File: src/rtl/mem_arbiter_if.sv
`default_nettype none
// ============================================================================
//  Module   : mem_arbiter_if
//  Purpose  : Bundles the ICache, LSB and memory-controller handshake/bus
//             signals seen by mem_arbiter. The slave modport is the arbiter's
//             view; the master modport is the view of the surrounding logic.
//  Revision : 1.0  initial release
// ============================================================================
interface mem_arbiter_if;
    // ICache side
    logic        ic_req;
    logic [31:0] ic_addr;
    logic        ic_done;
    logic [31:0] ic_data;
    // LSB side
    logic        lsb_req;
    logic [31:0] lsb_addr;
    logic [31:0] lsb_wdata;
    logic [2:0]  lsb_type;
    logic        lsb_done;
    logic [31:0] lsb_rdata;
    // Memory controller side
    logic        mc_flag_ic;
    logic [31:0] mc_addr_ic;
    logic        mc_flag_lsb;
    logic [31:0] mc_addr_lsb;
    logic [31:0] mc_wdata_lsb;
    logic [2:0]  mc_type_lsb;
    logic        mc_done_ic;
    logic [31:0] mc_data_ic;
    logic        mc_done_lsb;
    logic [31:0] mc_data_lsb;

    modport slave (
        input  ic_req, ic_addr, lsb_req, lsb_addr, lsb_wdata, lsb_type,
               mc_done_ic, mc_data_ic, mc_done_lsb, mc_data_lsb,
        output ic_done, ic_data, lsb_done, lsb_rdata,
               mc_flag_ic, mc_addr_ic, mc_flag_lsb, mc_addr_lsb,
               mc_wdata_lsb, mc_type_lsb
    );

    modport master (
        output ic_req, ic_addr, lsb_req, lsb_addr, lsb_wdata, lsb_type,
               mc_done_ic, mc_data_ic, mc_done_lsb, mc_data_lsb,
        input  ic_done, ic_data, lsb_done, lsb_rdata,
               mc_flag_ic, mc_addr_ic, mc_flag_lsb, mc_addr_lsb,
               mc_wdata_lsb, mc_type_lsb
    );
endinterface
`default_nettype wire

File: src/rtl/mem_arbiter.sv
`default_nettype none
// ============================================================================
//  Module   : mem_arbiter
//  Purpose  : Shares one byte-serial memory controller between ICache fetches
//             and LSB loads/stores. LSB has priority, bounded by a starvation
//             counter that forces an IC grant after STARVE_MAX LSB wins.
//             Each access is followed by one idle turnaround cycle. A flush
//             (jp_wrong) aborts fetches and loads but never an in-flight store.
//  Revision : 1.0  initial release
// ============================================================================
module mem_arbiter #(
    parameter int STARVE_MAX = 4,
    parameter int CNT_W      = 3
) (
    input  logic          clk,
    input  logic          rst,
    input  logic          rdy_i,
    input  logic          jp_wrong_i,
    mem_arbiter_if.slave  bus
);

    localparam logic [1:0] c_IDLE     = 2'd0;
    localparam logic [1:0] c_IC_BUSY  = 2'd1;
    localparam logic [1:0] c_LSB_BUSY = 2'd2;
    localparam logic [1:0] c_TURN     = 2'd3;

    localparam logic [CNT_W-1:0] c_STARVE_MAX = CNT_W'(STARVE_MAX);
    localparam logic [CNT_W-1:0] c_CNT_ONE    = CNT_W'(1);

    logic [1:0]       state_q, state_d;
    logic [CNT_W-1:0] starve_cnt_q, starve_cnt_d;

    logic             ic_done_q;
    logic [31:0]      ic_data_q;
    logic             lsb_done_q;
    logic [31:0]      lsb_rdata_q;
    logic [31:0]      mc_addr_ic_q;
    logic [31:0]      mc_addr_lsb_q;
    logic [31:0]      mc_wdata_lsb_q;
    logic [2:0]       mc_type_lsb_q;

    logic             grant_ic;
    logic             grant_lsb;
    logic             finish_ic;
    logic             finish_lsb;
    logic             lsb_is_store;
    logic             mc_flag_ic;
    logic             mc_flag_lsb;

    // The latched access type decides whether a flush may abort the access.
    assign lsb_is_store = mc_type_lsb_q[2] && (mc_type_lsb_q[1:0] != 2'b00);

    // State register and starvation counter; everything freezes while rdy is low.
    always_ff @(posedge clk) begin
        if (rst) begin
            state_q      <= c_IDLE;
            starve_cnt_q <= '0;
        end else if (rdy_i) begin
            state_q      <= state_d;
            starve_cnt_q <= starve_cnt_d;
        end
    end

    // Next-state, grant and completion decisions.
    always_comb begin
        state_d      = state_q;
        starve_cnt_d = starve_cnt_q;
        grant_ic     = 1'b0;
        grant_lsb    = 1'b0;
        finish_ic    = 1'b0;
        finish_lsb   = 1'b0;
        case (state_q)
            c_IDLE: begin
                if (!jp_wrong_i) begin
                    if (bus.lsb_req && !(bus.ic_req && starve_cnt_q == c_STARVE_MAX)) begin
                        grant_lsb = 1'b1;
                        state_d   = c_LSB_BUSY;
                    end else if (bus.ic_req) begin
                        grant_ic  = 1'b1;
                        state_d   = c_IC_BUSY;
                    end
                end
            end
            c_IC_BUSY: begin
                // A flush wins over a coincident completion: the fetch is discarded.
                if (jp_wrong_i) begin
                    state_d = c_TURN;
                end else if (bus.mc_done_ic) begin
                    finish_ic = 1'b1;
                    state_d   = c_TURN;
                end
            end
            c_LSB_BUSY: begin
                // Stores already reaching memory cannot be recalled, so they ignore the flush.
                if (jp_wrong_i && !lsb_is_store) begin
                    state_d = c_TURN;
                end else if (bus.mc_done_lsb) begin
                    finish_lsb = 1'b1;
                    state_d    = c_TURN;
                end
            end
            c_TURN: begin
                state_d = c_IDLE;
            end
            default: begin
                state_d = c_IDLE;
            end
        endcase

        // Count consecutive LSB wins over a waiting fetch; any flush or an
        // absent fetch request resets the fairness window.
        if (jp_wrong_i || !bus.ic_req) begin
            starve_cnt_d = '0;
        end else if (grant_ic) begin
            starve_cnt_d = '0;
        end else if (grant_lsb && starve_cnt_q != c_STARVE_MAX) begin
            starve_cnt_d = starve_cnt_q + c_CNT_ONE;
        end
    end

    // Request flags are decoded from state so they can never both be high.
    always_comb begin
        mc_flag_ic  = (state_q == c_IC_BUSY);
        mc_flag_lsb = (state_q == c_LSB_BUSY);
    end

    // Request latches and registered completion pulses toward the requesters.
    always_ff @(posedge clk) begin
        if (rst) begin
            ic_done_q      <= 1'b0;
            ic_data_q      <= '0;
            lsb_done_q     <= 1'b0;
            lsb_rdata_q    <= '0;
            mc_addr_ic_q   <= '0;
            mc_addr_lsb_q  <= '0;
            mc_wdata_lsb_q <= '0;
            mc_type_lsb_q  <= '0;
        end else if (rdy_i) begin
            ic_done_q  <= finish_ic;
            lsb_done_q <= finish_lsb;
            if (finish_ic) begin
                ic_data_q <= bus.mc_data_ic;
            end
            if (finish_lsb) begin
                lsb_rdata_q <= lsb_is_store ? 32'd0 : bus.mc_data_lsb;
            end
            if (grant_ic) begin
                mc_addr_ic_q <= bus.ic_addr;
            end
            if (grant_lsb) begin
                mc_addr_lsb_q  <= bus.lsb_addr;
                mc_wdata_lsb_q <= bus.lsb_wdata;
                mc_type_lsb_q  <= bus.lsb_type;
            end
        end
    end

    assign bus.ic_done      = ic_done_q;
    assign bus.ic_data      = ic_data_q;
    assign bus.lsb_done     = lsb_done_q;
    assign bus.lsb_rdata    = lsb_rdata_q;
    assign bus.mc_flag_ic   = mc_flag_ic;
    assign bus.mc_addr_ic   = mc_addr_ic_q;
    assign bus.mc_flag_lsb  = mc_flag_lsb;
    assign bus.mc_addr_lsb  = mc_addr_lsb_q;
    assign bus.mc_wdata_lsb = mc_wdata_lsb_q;
    assign bus.mc_type_lsb  = mc_type_lsb_q;

endmodule
`default_nettype wire
File: src/flat_wrapper.sv
// flat-port wrapper written by rule: the top's interface ports become plain ports
module mem_arbiter_flat 
#(
    parameter int STARVE_MAX = 4,
    parameter int CNT_W      = 3
)
  (clk, rst, rdy_i, jp_wrong_i, bus_ic_req, bus_ic_addr, bus_lsb_req, bus_lsb_addr, bus_lsb_wdata, bus_lsb_type, bus_mc_done_ic, bus_mc_data_ic, bus_mc_done_lsb, bus_mc_data_lsb, bus_ic_done, bus_ic_data, bus_lsb_done, bus_lsb_rdata, bus_mc_flag_ic, bus_mc_addr_ic, bus_mc_flag_lsb, bus_mc_addr_lsb, bus_mc_wdata_lsb, bus_mc_type_lsb);
  mem_arbiter_if bus_i ();
  input  logic clk;
  input  logic rst;
  input  logic rdy_i;
  input  logic jp_wrong_i;
  input wire logic [$bits(bus_i.ic_req)-1:0] bus_ic_req;
  input wire logic [$bits(bus_i.ic_addr)-1:0] bus_ic_addr;
  input wire logic [$bits(bus_i.lsb_req)-1:0] bus_lsb_req;
  input wire logic [$bits(bus_i.lsb_addr)-1:0] bus_lsb_addr;
  input wire logic [$bits(bus_i.lsb_wdata)-1:0] bus_lsb_wdata;
  input wire logic [$bits(bus_i.lsb_type)-1:0] bus_lsb_type;
  input wire logic [$bits(bus_i.mc_done_ic)-1:0] bus_mc_done_ic;
  input wire logic [$bits(bus_i.mc_data_ic)-1:0] bus_mc_data_ic;
  input wire logic [$bits(bus_i.mc_done_lsb)-1:0] bus_mc_done_lsb;
  input wire logic [$bits(bus_i.mc_data_lsb)-1:0] bus_mc_data_lsb;
  output wire logic [$bits(bus_i.ic_done)-1:0] bus_ic_done;
  output wire logic [$bits(bus_i.ic_data)-1:0] bus_ic_data;
  output wire logic [$bits(bus_i.lsb_done)-1:0] bus_lsb_done;
  output wire logic [$bits(bus_i.lsb_rdata)-1:0] bus_lsb_rdata;
  output wire logic [$bits(bus_i.mc_flag_ic)-1:0] bus_mc_flag_ic;
  output wire logic [$bits(bus_i.mc_addr_ic)-1:0] bus_mc_addr_ic;
  output wire logic [$bits(bus_i.mc_flag_lsb)-1:0] bus_mc_flag_lsb;
  output wire logic [$bits(bus_i.mc_addr_lsb)-1:0] bus_mc_addr_lsb;
  output wire logic [$bits(bus_i.mc_wdata_lsb)-1:0] bus_mc_wdata_lsb;
  output wire logic [$bits(bus_i.mc_type_lsb)-1:0] bus_mc_type_lsb;
  assign bus_i.ic_req = bus_ic_req;
  assign bus_i.ic_addr = bus_ic_addr;
  assign bus_i.lsb_req = bus_lsb_req;
  assign bus_i.lsb_addr = bus_lsb_addr;
  assign bus_i.lsb_wdata = bus_lsb_wdata;
  assign bus_i.lsb_type = bus_lsb_type;
  assign bus_i.mc_done_ic = bus_mc_done_ic;
  assign bus_i.mc_data_ic = bus_mc_data_ic;
  assign bus_i.mc_done_lsb = bus_mc_done_lsb;
  assign bus_i.mc_data_lsb = bus_mc_data_lsb;
  assign bus_ic_done = bus_i.ic_done;
  assign bus_ic_data = bus_i.ic_data;
  assign bus_lsb_done = bus_i.lsb_done;
  assign bus_lsb_rdata = bus_i.lsb_rdata;
  assign bus_mc_flag_ic = bus_i.mc_flag_ic;
  assign bus_mc_addr_ic = bus_i.mc_addr_ic;
  assign bus_mc_flag_lsb = bus_i.mc_flag_lsb;
  assign bus_mc_addr_lsb = bus_i.mc_addr_lsb;
  assign bus_mc_wdata_lsb = bus_i.mc_wdata_lsb;
  assign bus_mc_type_lsb = bus_i.mc_type_lsb;
  mem_arbiter #(.STARVE_MAX(STARVE_MAX), .CNT_W(CNT_W)) u_core (.clk(clk), .rst(rst), .rdy_i(rdy_i), .jp_wrong_i(jp_wrong_i), .bus(bus_i));
endmodule
File: config.mk
export PLATFORM = ihp-sg13g2
export DESIGN_NAME = mem_arbiter_flat
export DESIGN_NICKNAME = d
export VERILOG_FILES = /design/src/rtl/mem_arbiter_if.sv /design/src/rtl/mem_arbiter.sv /design/src/flat_wrapper.sv
export SDC_FILE = /design/constraint.sdc
export NUM_CORES = 1
export LEC_CHECK = 0
export BUFFER_PORTS_ARGS = -buffer_cell sg13g2_buf_1
export CORE_MARGIN = 35
export CORE_UTILIZATION = 47
export CTS_BUF_LIST = sg13g2_buf_4
export DETAILED_ROUTE_END_ITERATION = 10
export GPL_ROUTABILITY_DRIVEN = 0
export PLACE_DENSITY = 0.75
export SYNTH_ARGS = -nofsm -noshare
export SYNTH_HDL_FRONTEND = slang
export SYNTH_SLANG_ARGS = --single-unit
File: constraint.sdc
create_clock -name clk -period 1.1 [get_ports clk]
set_input_delay 0.165 -clock clk [delete_from_list [all_inputs] [get_ports clk]]
set_output_delay 0.165 -clock clk [all_outputs]
set_load 0.01 [all_outputs]
# [Word level (Yosys, flattened, before mapping)]
# Index checks and enable logic that the tools add are counted.
[totals] register_bits=170 in_bits=171 out_inout_bits=167
[classes] add_sub_neg=1 n_eq_ne=9 muxes=25 n_reduce_logical=18
[op_table] cell="$mux W32" count=1
[op_table] cell="$mux W2" count=7
[op_table] cell="$mux W1" count=13
[op_table] cell="$reduce_and A2 Y1" count=5
[op_table] cell="$mux W3" count=3
[op_table] cell="$pmux W2 S4" count=1
[op_table] cell="$ne A3 B2 Y1 const B" count=2
[op_table] cell="$ne A3 B3 Y1 const B" count=2
[op_table] cell="$logic_and A1 B1 Y1" count=5
[op_table] cell="$reduce_and A5 Y1" count=1
[op_table] cell="$eq A2 B2 Y1 const B" count=2
[op_table] cell="$add A3 B1 Y3 const B" count=1
[op_table] cell="$eq A3 B3 Y1 const B" count=1
[op_table] cell="$logic_not A1 Y1" count=3
[op_table] cell="$reduce_bool A3 Y1" count=1
[op_table] cell="$eq A2 B1 Y1 const B" count=1
[op_table] cell="$logic_not A2 Y1" count=1
[op_table] cell="$ne A2 B2 Y1 const B" count=1
[op_table] cell="$reduce_bool A2 Y1" count=1
[op_table] cell="$logic_or A1 B1 Y1" count=1

# [Longest topological paths before layout]
# Gate-level depths: netlist (run 1).
[logic_depth] depth_word=11 mapped_depth=8

# [Least setup slack after synthesis (run 1)]
# OpenSTA, ideal clock, no wires.
[synth_timing] path_type="flip-flop to flip-flop" start="register u_core.state_q[1]" end="register u_core.mc_addr_ic_q[10], in the netlist u_core.bus.mc_addr_ic[10]" setup_time_ns=0.122 t_arrival_ns=0.951 required_time_ns=0.978 path_slack_ns=0.027 path_stages_with_launch=8 path_cell_list="dfrbpq_1 > buf_16 > nand2b_2 > nor3_2 > and2_2 > buf_8 > buf_16 > mux2_1"
[synth_between] elab_chain_cells=3
[synth_lines] item="start: declaration" line_no="mem_arbiter.sv:30" rtl="logic [1:0] state_q, state_d;"
[synth_lines] item="start signal: assignment" line_no="mem_arbiter.sv:56" rtl="state_q <= c_IDLE;"
[synth_lines] item="start signal: assignment" line_no="mem_arbiter.sv:59" rtl="state_q <= state_d;"
[synth_lines] item="$logic_not A2 Y1" line_no="mem_arbiter.sv:72" rtl="case (state_q)"
[synth_lines] item="$mux W1" line_no="mem_arbiter.sv:72"
[synth_lines] item="$reduce_and A2 Y1 (no source line)"
[synth_lines] item="end signal: assignment" line_no="mem_arbiter.sv:148" rtl="mc_addr_ic_q <= bus.ic_addr;"
[synth_lines] item="end: declaration" line_no="mem_arbiter.sv:37" rtl="logic [31:0] mc_addr_ic_q;"
# No other way between the ends.
# A chain may end at the register's enable or synchronous reset.

# [Final worst setup path (run 1)]
[layout_timing] start="register u_core.starve_cnt_q[1]" end="register u_core.mc_wdata_lsb_q[12], in the netlist u_core.bus.mc_wdata_lsb[12]"
[layout_between] elab_chain_cells=8
[layout_lines] item="start: declaration" line_no="mem_arbiter.sv:31" rtl="logic [CNT_W-1:0] starve_cnt_q, starve_cnt_d;"
[layout_lines] item="start signal: assignment" line_no="mem_arbiter.sv:60" rtl="starve_cnt_q <= starve_cnt_d;"
[layout_lines] item="$eq A3 B3 Y1" line_no="mem_arbiter.sv:75" rtl="if (bus.lsb_req && !(bus.ic_req && starve_cnt_q == c_STARVE_MAX)) begin"
[layout_lines] item="$logic_and A1 B1 Y1" line_no="mem_arbiter.sv:75"
[layout_lines] item="$logic_not A1 Y1" line_no="mem_arbiter.sv:75"
[layout_lines] item="$logic_and A1 B1 Y1" line_no="mem_arbiter.sv:75"
[layout_lines] item="$mux W1" line_no="mem_arbiter.sv:75"
[layout_lines] item="$mux W1" line_no="mem_arbiter.sv:74" rtl="if (!jp_wrong_i) begin"
[layout_lines] item="$mux W1" line_no="mem_arbiter.sv:72"
[layout_lines] item="$reduce_and A2 Y1 (no source line)"
[layout_lines] item="end signal: assignment" line_no="mem_arbiter.sv:152" rtl="mc_wdata_lsb_q <= bus.lsb_wdata;"
[layout_lines] item="end: declaration" line_no="mem_arbiter.sv:39" rtl="logic [31:0] mc_wdata_lsb_q;"
# No other way between the ends.

==> run_results.csv, run 1 <==
group,metric,value,unit
placement,io_buffers,337,
route,dr_wl_metal3,20300,um
cells_and_area,final_common_cell,"buf_1",
synthesis,yosys_warnings,1,
route,wl_per_cell,30.9,um
clock_tree,htree_levels,5,
sta,setup_viol,0,
worst_setup_path,crit_path_max_fanout,8,
worst_setup_path,crit_required,1370,ps
placement,place_hpwl,35100,um
floorplanning,nWellTaps,0,
route,wl,48500,um
route,ant_nets,0,
sta,relSlewSlack,0.916,
sta,period_share,0.996,
grt,overflow,0,
min_path,hold_start,"bus_mc_data_lsb[21]",
route,routed.top_layer,"Metal4",
route,via_per_inst,5.08,
floorplanning,core_area,0.0324,mm^2
worst_setup_path,start_kind,"register",
cells_and_area,n_antenna_cell,0,
synthesis,synth.distinct_cells,30,
route,drcViolationCount,0,
power_and_ir_drop,irDropWorstVdd,0.00873,V
worst_setup_path,cp_slowest_stage_delay,190,ps
cells_and_area,final_nets,1732,
flow_run,drv_cap,0,
power_and_ir_drop,power_density,562,mW/mm^2
route,drt_iter0_drc,581,
sta,setup_ws,4.51,ps
clock_tree,insertion_delay,410,ps
sta,fmax,913,MHz
sta,hold_viol,0,
synthesis,synth_xor_area_frac,0,
run_status,failed_checks,"fanout limit",
clock_tree,cts_tree,"built",
synthesis,synth_seq_cells,170,
floorplanning,die_h,253,um
worst_setup_path,startpoint,"u_core.starve_cnt_q[1]$_SDFFE_PP0P_",
route,firstDrtPassIters,5,
synthesis,netlist_area,0.0157,mm^2
cells_and_area,area.growth.synth_to_final,50.0,%
worst_setup_path,r2r_start,"u_core.starve_cnt_q[1]$_SDFFE_PP0P_",
sta,tightest_slew,210,ps
route,vias,7969,
run_status,status,"complete, but fails checks",
grt,grt_pass1_vias,7661,
cells_and_area,fin_area,0.0236,mm^2
placement,dpl-instance-area,0.0198,mm^2
sta,slew_violations,0,
floorplanning,die_w,253,um
synthesis,avgSynthCellArea,20.2,um^2
route,metal2Wirelength,26600,um
cells_and_area,final_cell_mix,"404 x buf_1, 235 x nor2b_1, 170 x tiehi, 165 x dfrbpq_1, 149 x dlygate4sd3_1",
synthesis,synth_compound_area_frac,0.0407,
cells_and_area,drive_above_1_share,0.126,
synthesis,seq_area_frac_synth,0.530,
grt,antenna_found_initial,0,
placement,place_ws,-78.9,ps
min_path,hp-class,"input port to register",
worst_setup_path,worstPathArrival,1370,ps
worst_setup_path,end_kind,"register",
sta,fin_crit,1100,ps
sta,rsz0062_at_grt,"yes",
grt,grt_pass1_wl,62500,um
worst_setup_path,critPathKind,"register to register",
synthesis,muxShareOfSynthArea,0.151,
worst_setup_path,cp_cell_sequence,"nand2b_2, o21ai_1, nor3_2, buf_8, buf_16, buf_8, mux2_1",
floorplanning,fp.dieArea,0.0640,mm^2
floorplanning,floorplan.initialDensity,0.485,
synthesis,synthSimpleGateAreaFrac,0.209,
floorplanning,num_rows,47,
clock_tree,clkTransAtPathRegs,50,ps
grt,track_usage,0.0880,
clock_tree,clock-sinks,170,
synthesis,synth_cells,780,
floorplanning,io-pin-count,338,
route,wl_metal4,1610,um
power_and_ir_drop,p_leak,753,nW
sta,fin_worst_skew,19.5,ps
worst_setup_path,crit_slowest_cell,"dfrbpq_1",
worst_setup_path,cp_common_cell,"buf_8",
clock_tree,cts_buffers,49,
grt,grt_start_max_net_pins,17,
clock_tree,clockRootBuffer,"buf_4",
clock_tree,clockBufferDepth,3,
synthesis,synth_comb_area_leader,"simple AND/OR/NAND/NOR gates",
sta,drv_fanout,1,
cells by family (layout without fill, tap and decap cells):
family                 Yosys count  after routing
AOI/OAI and AO/OA               50             50
buffers and inverters           69            689
DFF                            170            170
muxes                          131            131
other                            1            170
and+or+nand+nor                359            359
state kept, by name, indices dropped and copies added (netlist names):
register                 cells
u_core.starve_cnt_q          3
u_core.bus.mc_wdata_lsb     32
u_core.state_q               2
u_core.bus.lsb_done          1
u_core.bus.lsb_rdata        32
u_core.bus.mc_addr_ic       32
u_core.bus.ic_done           1
u_core.bus.mc_type_lsb       3
u_core.bus.ic_data          32
u_core.bus.mc_addr_lsb      32
metrics by stage:
step | instances | TNS [ps] | hold slack [ps] | power [mW] | utilization
3_5_place_dp | 1345 | -1390 | 288 | 9.65 | 0.612
4_1_cts | 1483 | 0 | 0.364 | 13.0 | 0.676
3_3_place_gp | 1345 | -1140 | 284 | 9.63 | 0.612
5_1_grt | 1569 | -3550 | -7.77 | 13.6 | 0.728
6_report | 1569 | 0 | 31.1 | 13.2 | 0.728
2_1_floorplan | 949 | 0 | 263 | 9.26 | -
critical path: cells and delay by family, from the launching register on:
kind            cells  cell delay, ps
simple gates        2             230
mux                 1             160
buf+inv             3             290
compound gates      1             100
flops               1             190
where the power goes:
part | total, mW | internal (mW) | switching (mW)
Clock | 3.26 | 1.66 | 1.60
Combinational | 1.44 | 0.859 | 0.577
Sequential | 8.55 | 8.51 | 0.0440
synthesized netlist by cell type, drive strengths merged:
master | count | share of area
or3 | 1 | 0.00092
inv | 7 | 0.0024
o21ai | 8 | 0.0046
nor3 | 4 | 0.0037
nor4 | 2 | 0.0014
a22oi | 1 | 0.00069
tiehi | 1 | 0.00046
nand3 | 1 | 0.00058
nand4 | 1 | 0.00069
dfrbpq | 170 | 0.53
nand3b | 1 | 0.00081
a21oi | 38 | 0.033
a221oi | 3 | 0.0028
and2 | 35 | 0.020
nor2 | 4 | 0.0018
buf | 62 | 0.066
nand2 | 69 | 0.039
nand2b | 5 | 0.0039
mux2 | 131 | 0.15
nor2b | 236 | 0.14
per-layer routing:
| metal | global-route usage | vias to the layer above |
|---|---|---|
| Metal4 | 0.000858 | 0 |
| Metal2 | 0.217 | 3656 |
| Metal3 | 0.142 | 244 |
| Metal5 | 0 | - |
| Metal1 | - | 4069 |
area by class of cell:
class / count / area, um^2
Multi-Input combinational cell: 540 / 6320
Clock buffer: 49 / 711
Fill cell: 1338 / 8830
Timing Repair Buffer: 623 / 6890
Sequential cell: 170 / 8340
Tie cell: 170 / 1230
Inverter: 7 / 38.1
Clock inverter: 10 / 54.4
worst paths after layout:
check	endpoint	slack [ps]	cells after the start
max reg2reg	u_core.bus.mc_wdata_lsb[12]$_SDFFE_PP0P_	5	7
min reg2reg	u_core.bus.ic_data[9]$_SDFFE_PP0P_	300	2
min	u_core.bus.lsb_rdata[21]$_SDFFE_PP0P_	30	3
max	u_core.bus.mc_wdata_lsb[12]$_SDFFE_PP0P_	5	7
repair_timing:
action,CTS,global route
cloned,0,0
setup buffers,3,13
hold buffers,76,73
pin swaps,2,23
resized for setup,3,38
hold endpoints to repair,76,73
setup endpoints to repair,47,142
Note: power is estimated with default switching activity, not from simulation.
==> run 2: changes to the inputs <==
- CTS_BUF_LIST: sg13g2_buf_4 -> sg13g2_buf_4 sg13g2_buf_8
==> run 2 against run 1 <==
Against the previous run: the flow finishes with violations (fanout limit, setup timing); wire length down 14%; clock-buffer cell count did not move; critical path depth unchanged; clock power is 57% higher; global-route usage shrank 0.41 points; combinational power down 24%; total power rose by 12%; maximum frequency fell by 0.41%; via count down 13%; core utilization decreased by 5.8 points; clock skew shrank 14 ps; non-clock buffer count down 138.
==> run_results.csv, run 2 (synthesized netlist as in run 1, its figures left out) <==
group,metric,value,unit
route,drt_iter0_drc,362,
floorplanning,num_rows,47,
run_status,failed_checks,"fanout limit, setup timing",
grt,grt_start_max_net_pins,17,
sta,period_share,1.00,
floorplanning,nWellTaps,0,
grt,overflow,0,
sta,slew_violations,0,
sta,setup_ws,-0.0457,ps
route,ant_nets,0,
grt,metal3_usage,0.140,
sta,fmax,909,MHz
placement,place_ws,-78.9,ps
flow_run,drv_cap,0,
worst_setup_path,crit_path_max_fanout,8,
grt,grt_pass1_wl,59200,um
cells_and_area,final_common_cell,"buf_1",
cells_and_area,fin_util,0.669,
sta,fin_crit,1100,ps
floorplanning,io-pin-count,338,
grt,use_metal2,0.201,
route,wl_per_cell,29.2,um
cells_and_area,final_nets,1594,
route,firstDrtPassIters,4,
sta,hold_viol,0,
cells_and_area,fin_area,0.0217,mm^2
sta,rsz0062_at_grt,"yes",
power_and_ir_drop,p_leak,815,nW
cells_and_area,final_cell_mix,"405 x buf_1, 235 x nor2b_1, 170 x tiehi, 166 x dfrbpq_1, 129 x mux2_1",
clock_tree,insertion_delay,310,ps
floorplanning,fp.dieArea,0.0640,mm^2
route,drcViolationCount,0,
clock_tree,clockRootBuffer,"buf_8",
placement,place_hpwl,35100,um
grt,grt_use_metal4,0.000660,
sta,setup_viol,1,
worst_setup_path,worstPathArrival,1280,ps
sta,relSlewSlack,0.917,
route,via_per_inst,4.85,
grt,antenna_found_initial,0,
sta,setup_tns,-0.0457,ps
grt,grt_pass1_vias,7318,
power_and_ir_drop,power_density,682,mW/mm^2
route,metal2Wirelength,21900,um
worst_setup_path,crit_required,1280,ps
power_and_ir_drop,irDropWorstVdd,0.0108,V
clock_tree,cts_tree,"built",
placement,place_inst,1345,
clock_tree,clkTransAtPathRegs,30,ps
floorplanning,die_h,253,um
worst_setup_path,end_kind,"register",
floorplanning,floorplan.initialDensity,0.485,
cells_and_area,drive_above_1_share,0.133,
route,vias,6941,
placement,io_buffers,337,
grt,track_usage,0.0839,
placement,dpl-instance-area,0.0198,mm^2
floorplanning,die_w,253,um
route,wl,41700,um
clock_tree,clockBufferDepth,3,
cells_and_area,n_antenna_cell,0,
route,dr_wl_metal3,19200,um
sta,drv_fanout,1,
min_path,hp-class,"input port to register",
sta,tightest_slew,207,ps
cells_and_area,instances_no_fill,1431,
cells_and_area,area.growth.synth_to_final,38.0,%
clock_tree,cts_buffers,49,
worst_setup_path,critPathKind,"register to register",
route,wl_metal4,568,um
run_status,status,"complete, but fails checks",
clock_tree,clock-sinks,170,
sta,fin_worst_skew,5.99,ps
worst_setup_path,start_kind,"register",
grt,busiest_layer,"Metal2",
clock_tree,htree_levels,5,
floorplanning,core_area,0.0324,mm^2
## run 2: cell types whose count changed in the layout (fill, tap and decap cells not counted), sizes merged
cell	change
buf	-4
dlygate4sd3	-134
## run 2: final cells by class
cell class	instances	area, um^2
fillers	1578	10700
flip-flops and latches	170	8340
multi-input cells	540	6320
repair buffers	485	4560
tie cells	170	1230
clock buffers	49	1160
clock inverters	10	54.4
inverters	7	38.1
## run 2: timing repair
action / 4_1_cts / 5_1_grt
setup buffers: 4 / 8
endpoints found under the hold margin: 13 / 2
gates resized for setup: 2 / 25
gates cloned: 0 / 0
hold buffers: 13 / 2
pin swaps: 2 / 5
endpoints found under the setup margin: 46 / 125
## run 2: routing by layer
layer   up-vias  part of all wire
Metal5        -                 0
Metal4        0             0.014
Metal2     3048              0.53
Metal1     3800                 -
Metal3       93              0.46
## run 2: worst paths after layout
check / from / endpoint / slack (ps) / depth (start not counted)
min reg2reg: u_core.bus.ic_data[5]$_SDFFE_PP0P_ / u_core.bus.ic_data[5]$_SDFFE_PP0P_ / 300 / 2
min: bus_mc_data_ic[14] / u_core.bus.ic_data[14]$_SDFFE_PP0P_ / 30 / 3
max: u_core.starve_cnt_q[1]$_SDFFE_PP0P_ / u_core.bus.mc_wdata_lsb[5]$_SDFFE_PP0P_ / -0.05 / 7
max reg2reg: u_core.starve_cnt_q[1]$_SDFFE_PP0P_ / u_core.bus.mc_wdata_lsb[5]$_SDFFE_PP0P_ / -0.05 / 7
## run 2: through the flow
stage	power [mW]	hold WS (ps)
after CTS	14.8	0.0980
final	14.8	27.4
after floorplan	9.26	263
after global placement	9.63	284
after detailed placement	9.65	288
after global routing	15.2	1.12
## run 2: critical path, stage by stage (launching register included)
cell	delay, ps
dfrbpq_1	180
nand2b_2	110
o21ai_1	100
nor3_2	120
buf_8	120
buf_16	100
buf_16	80
mux2_1	160
## run 2: where the power goes
part / switching (mW) / internal (mW) / total (mW)
clock: 1.83 / 3.29 / 5.12
sequential: 0.0416 / 8.54 / 8.59
combinational: 0.486 / 0.600 / 1.09
total: 2.36 / 12.4 / 14.8
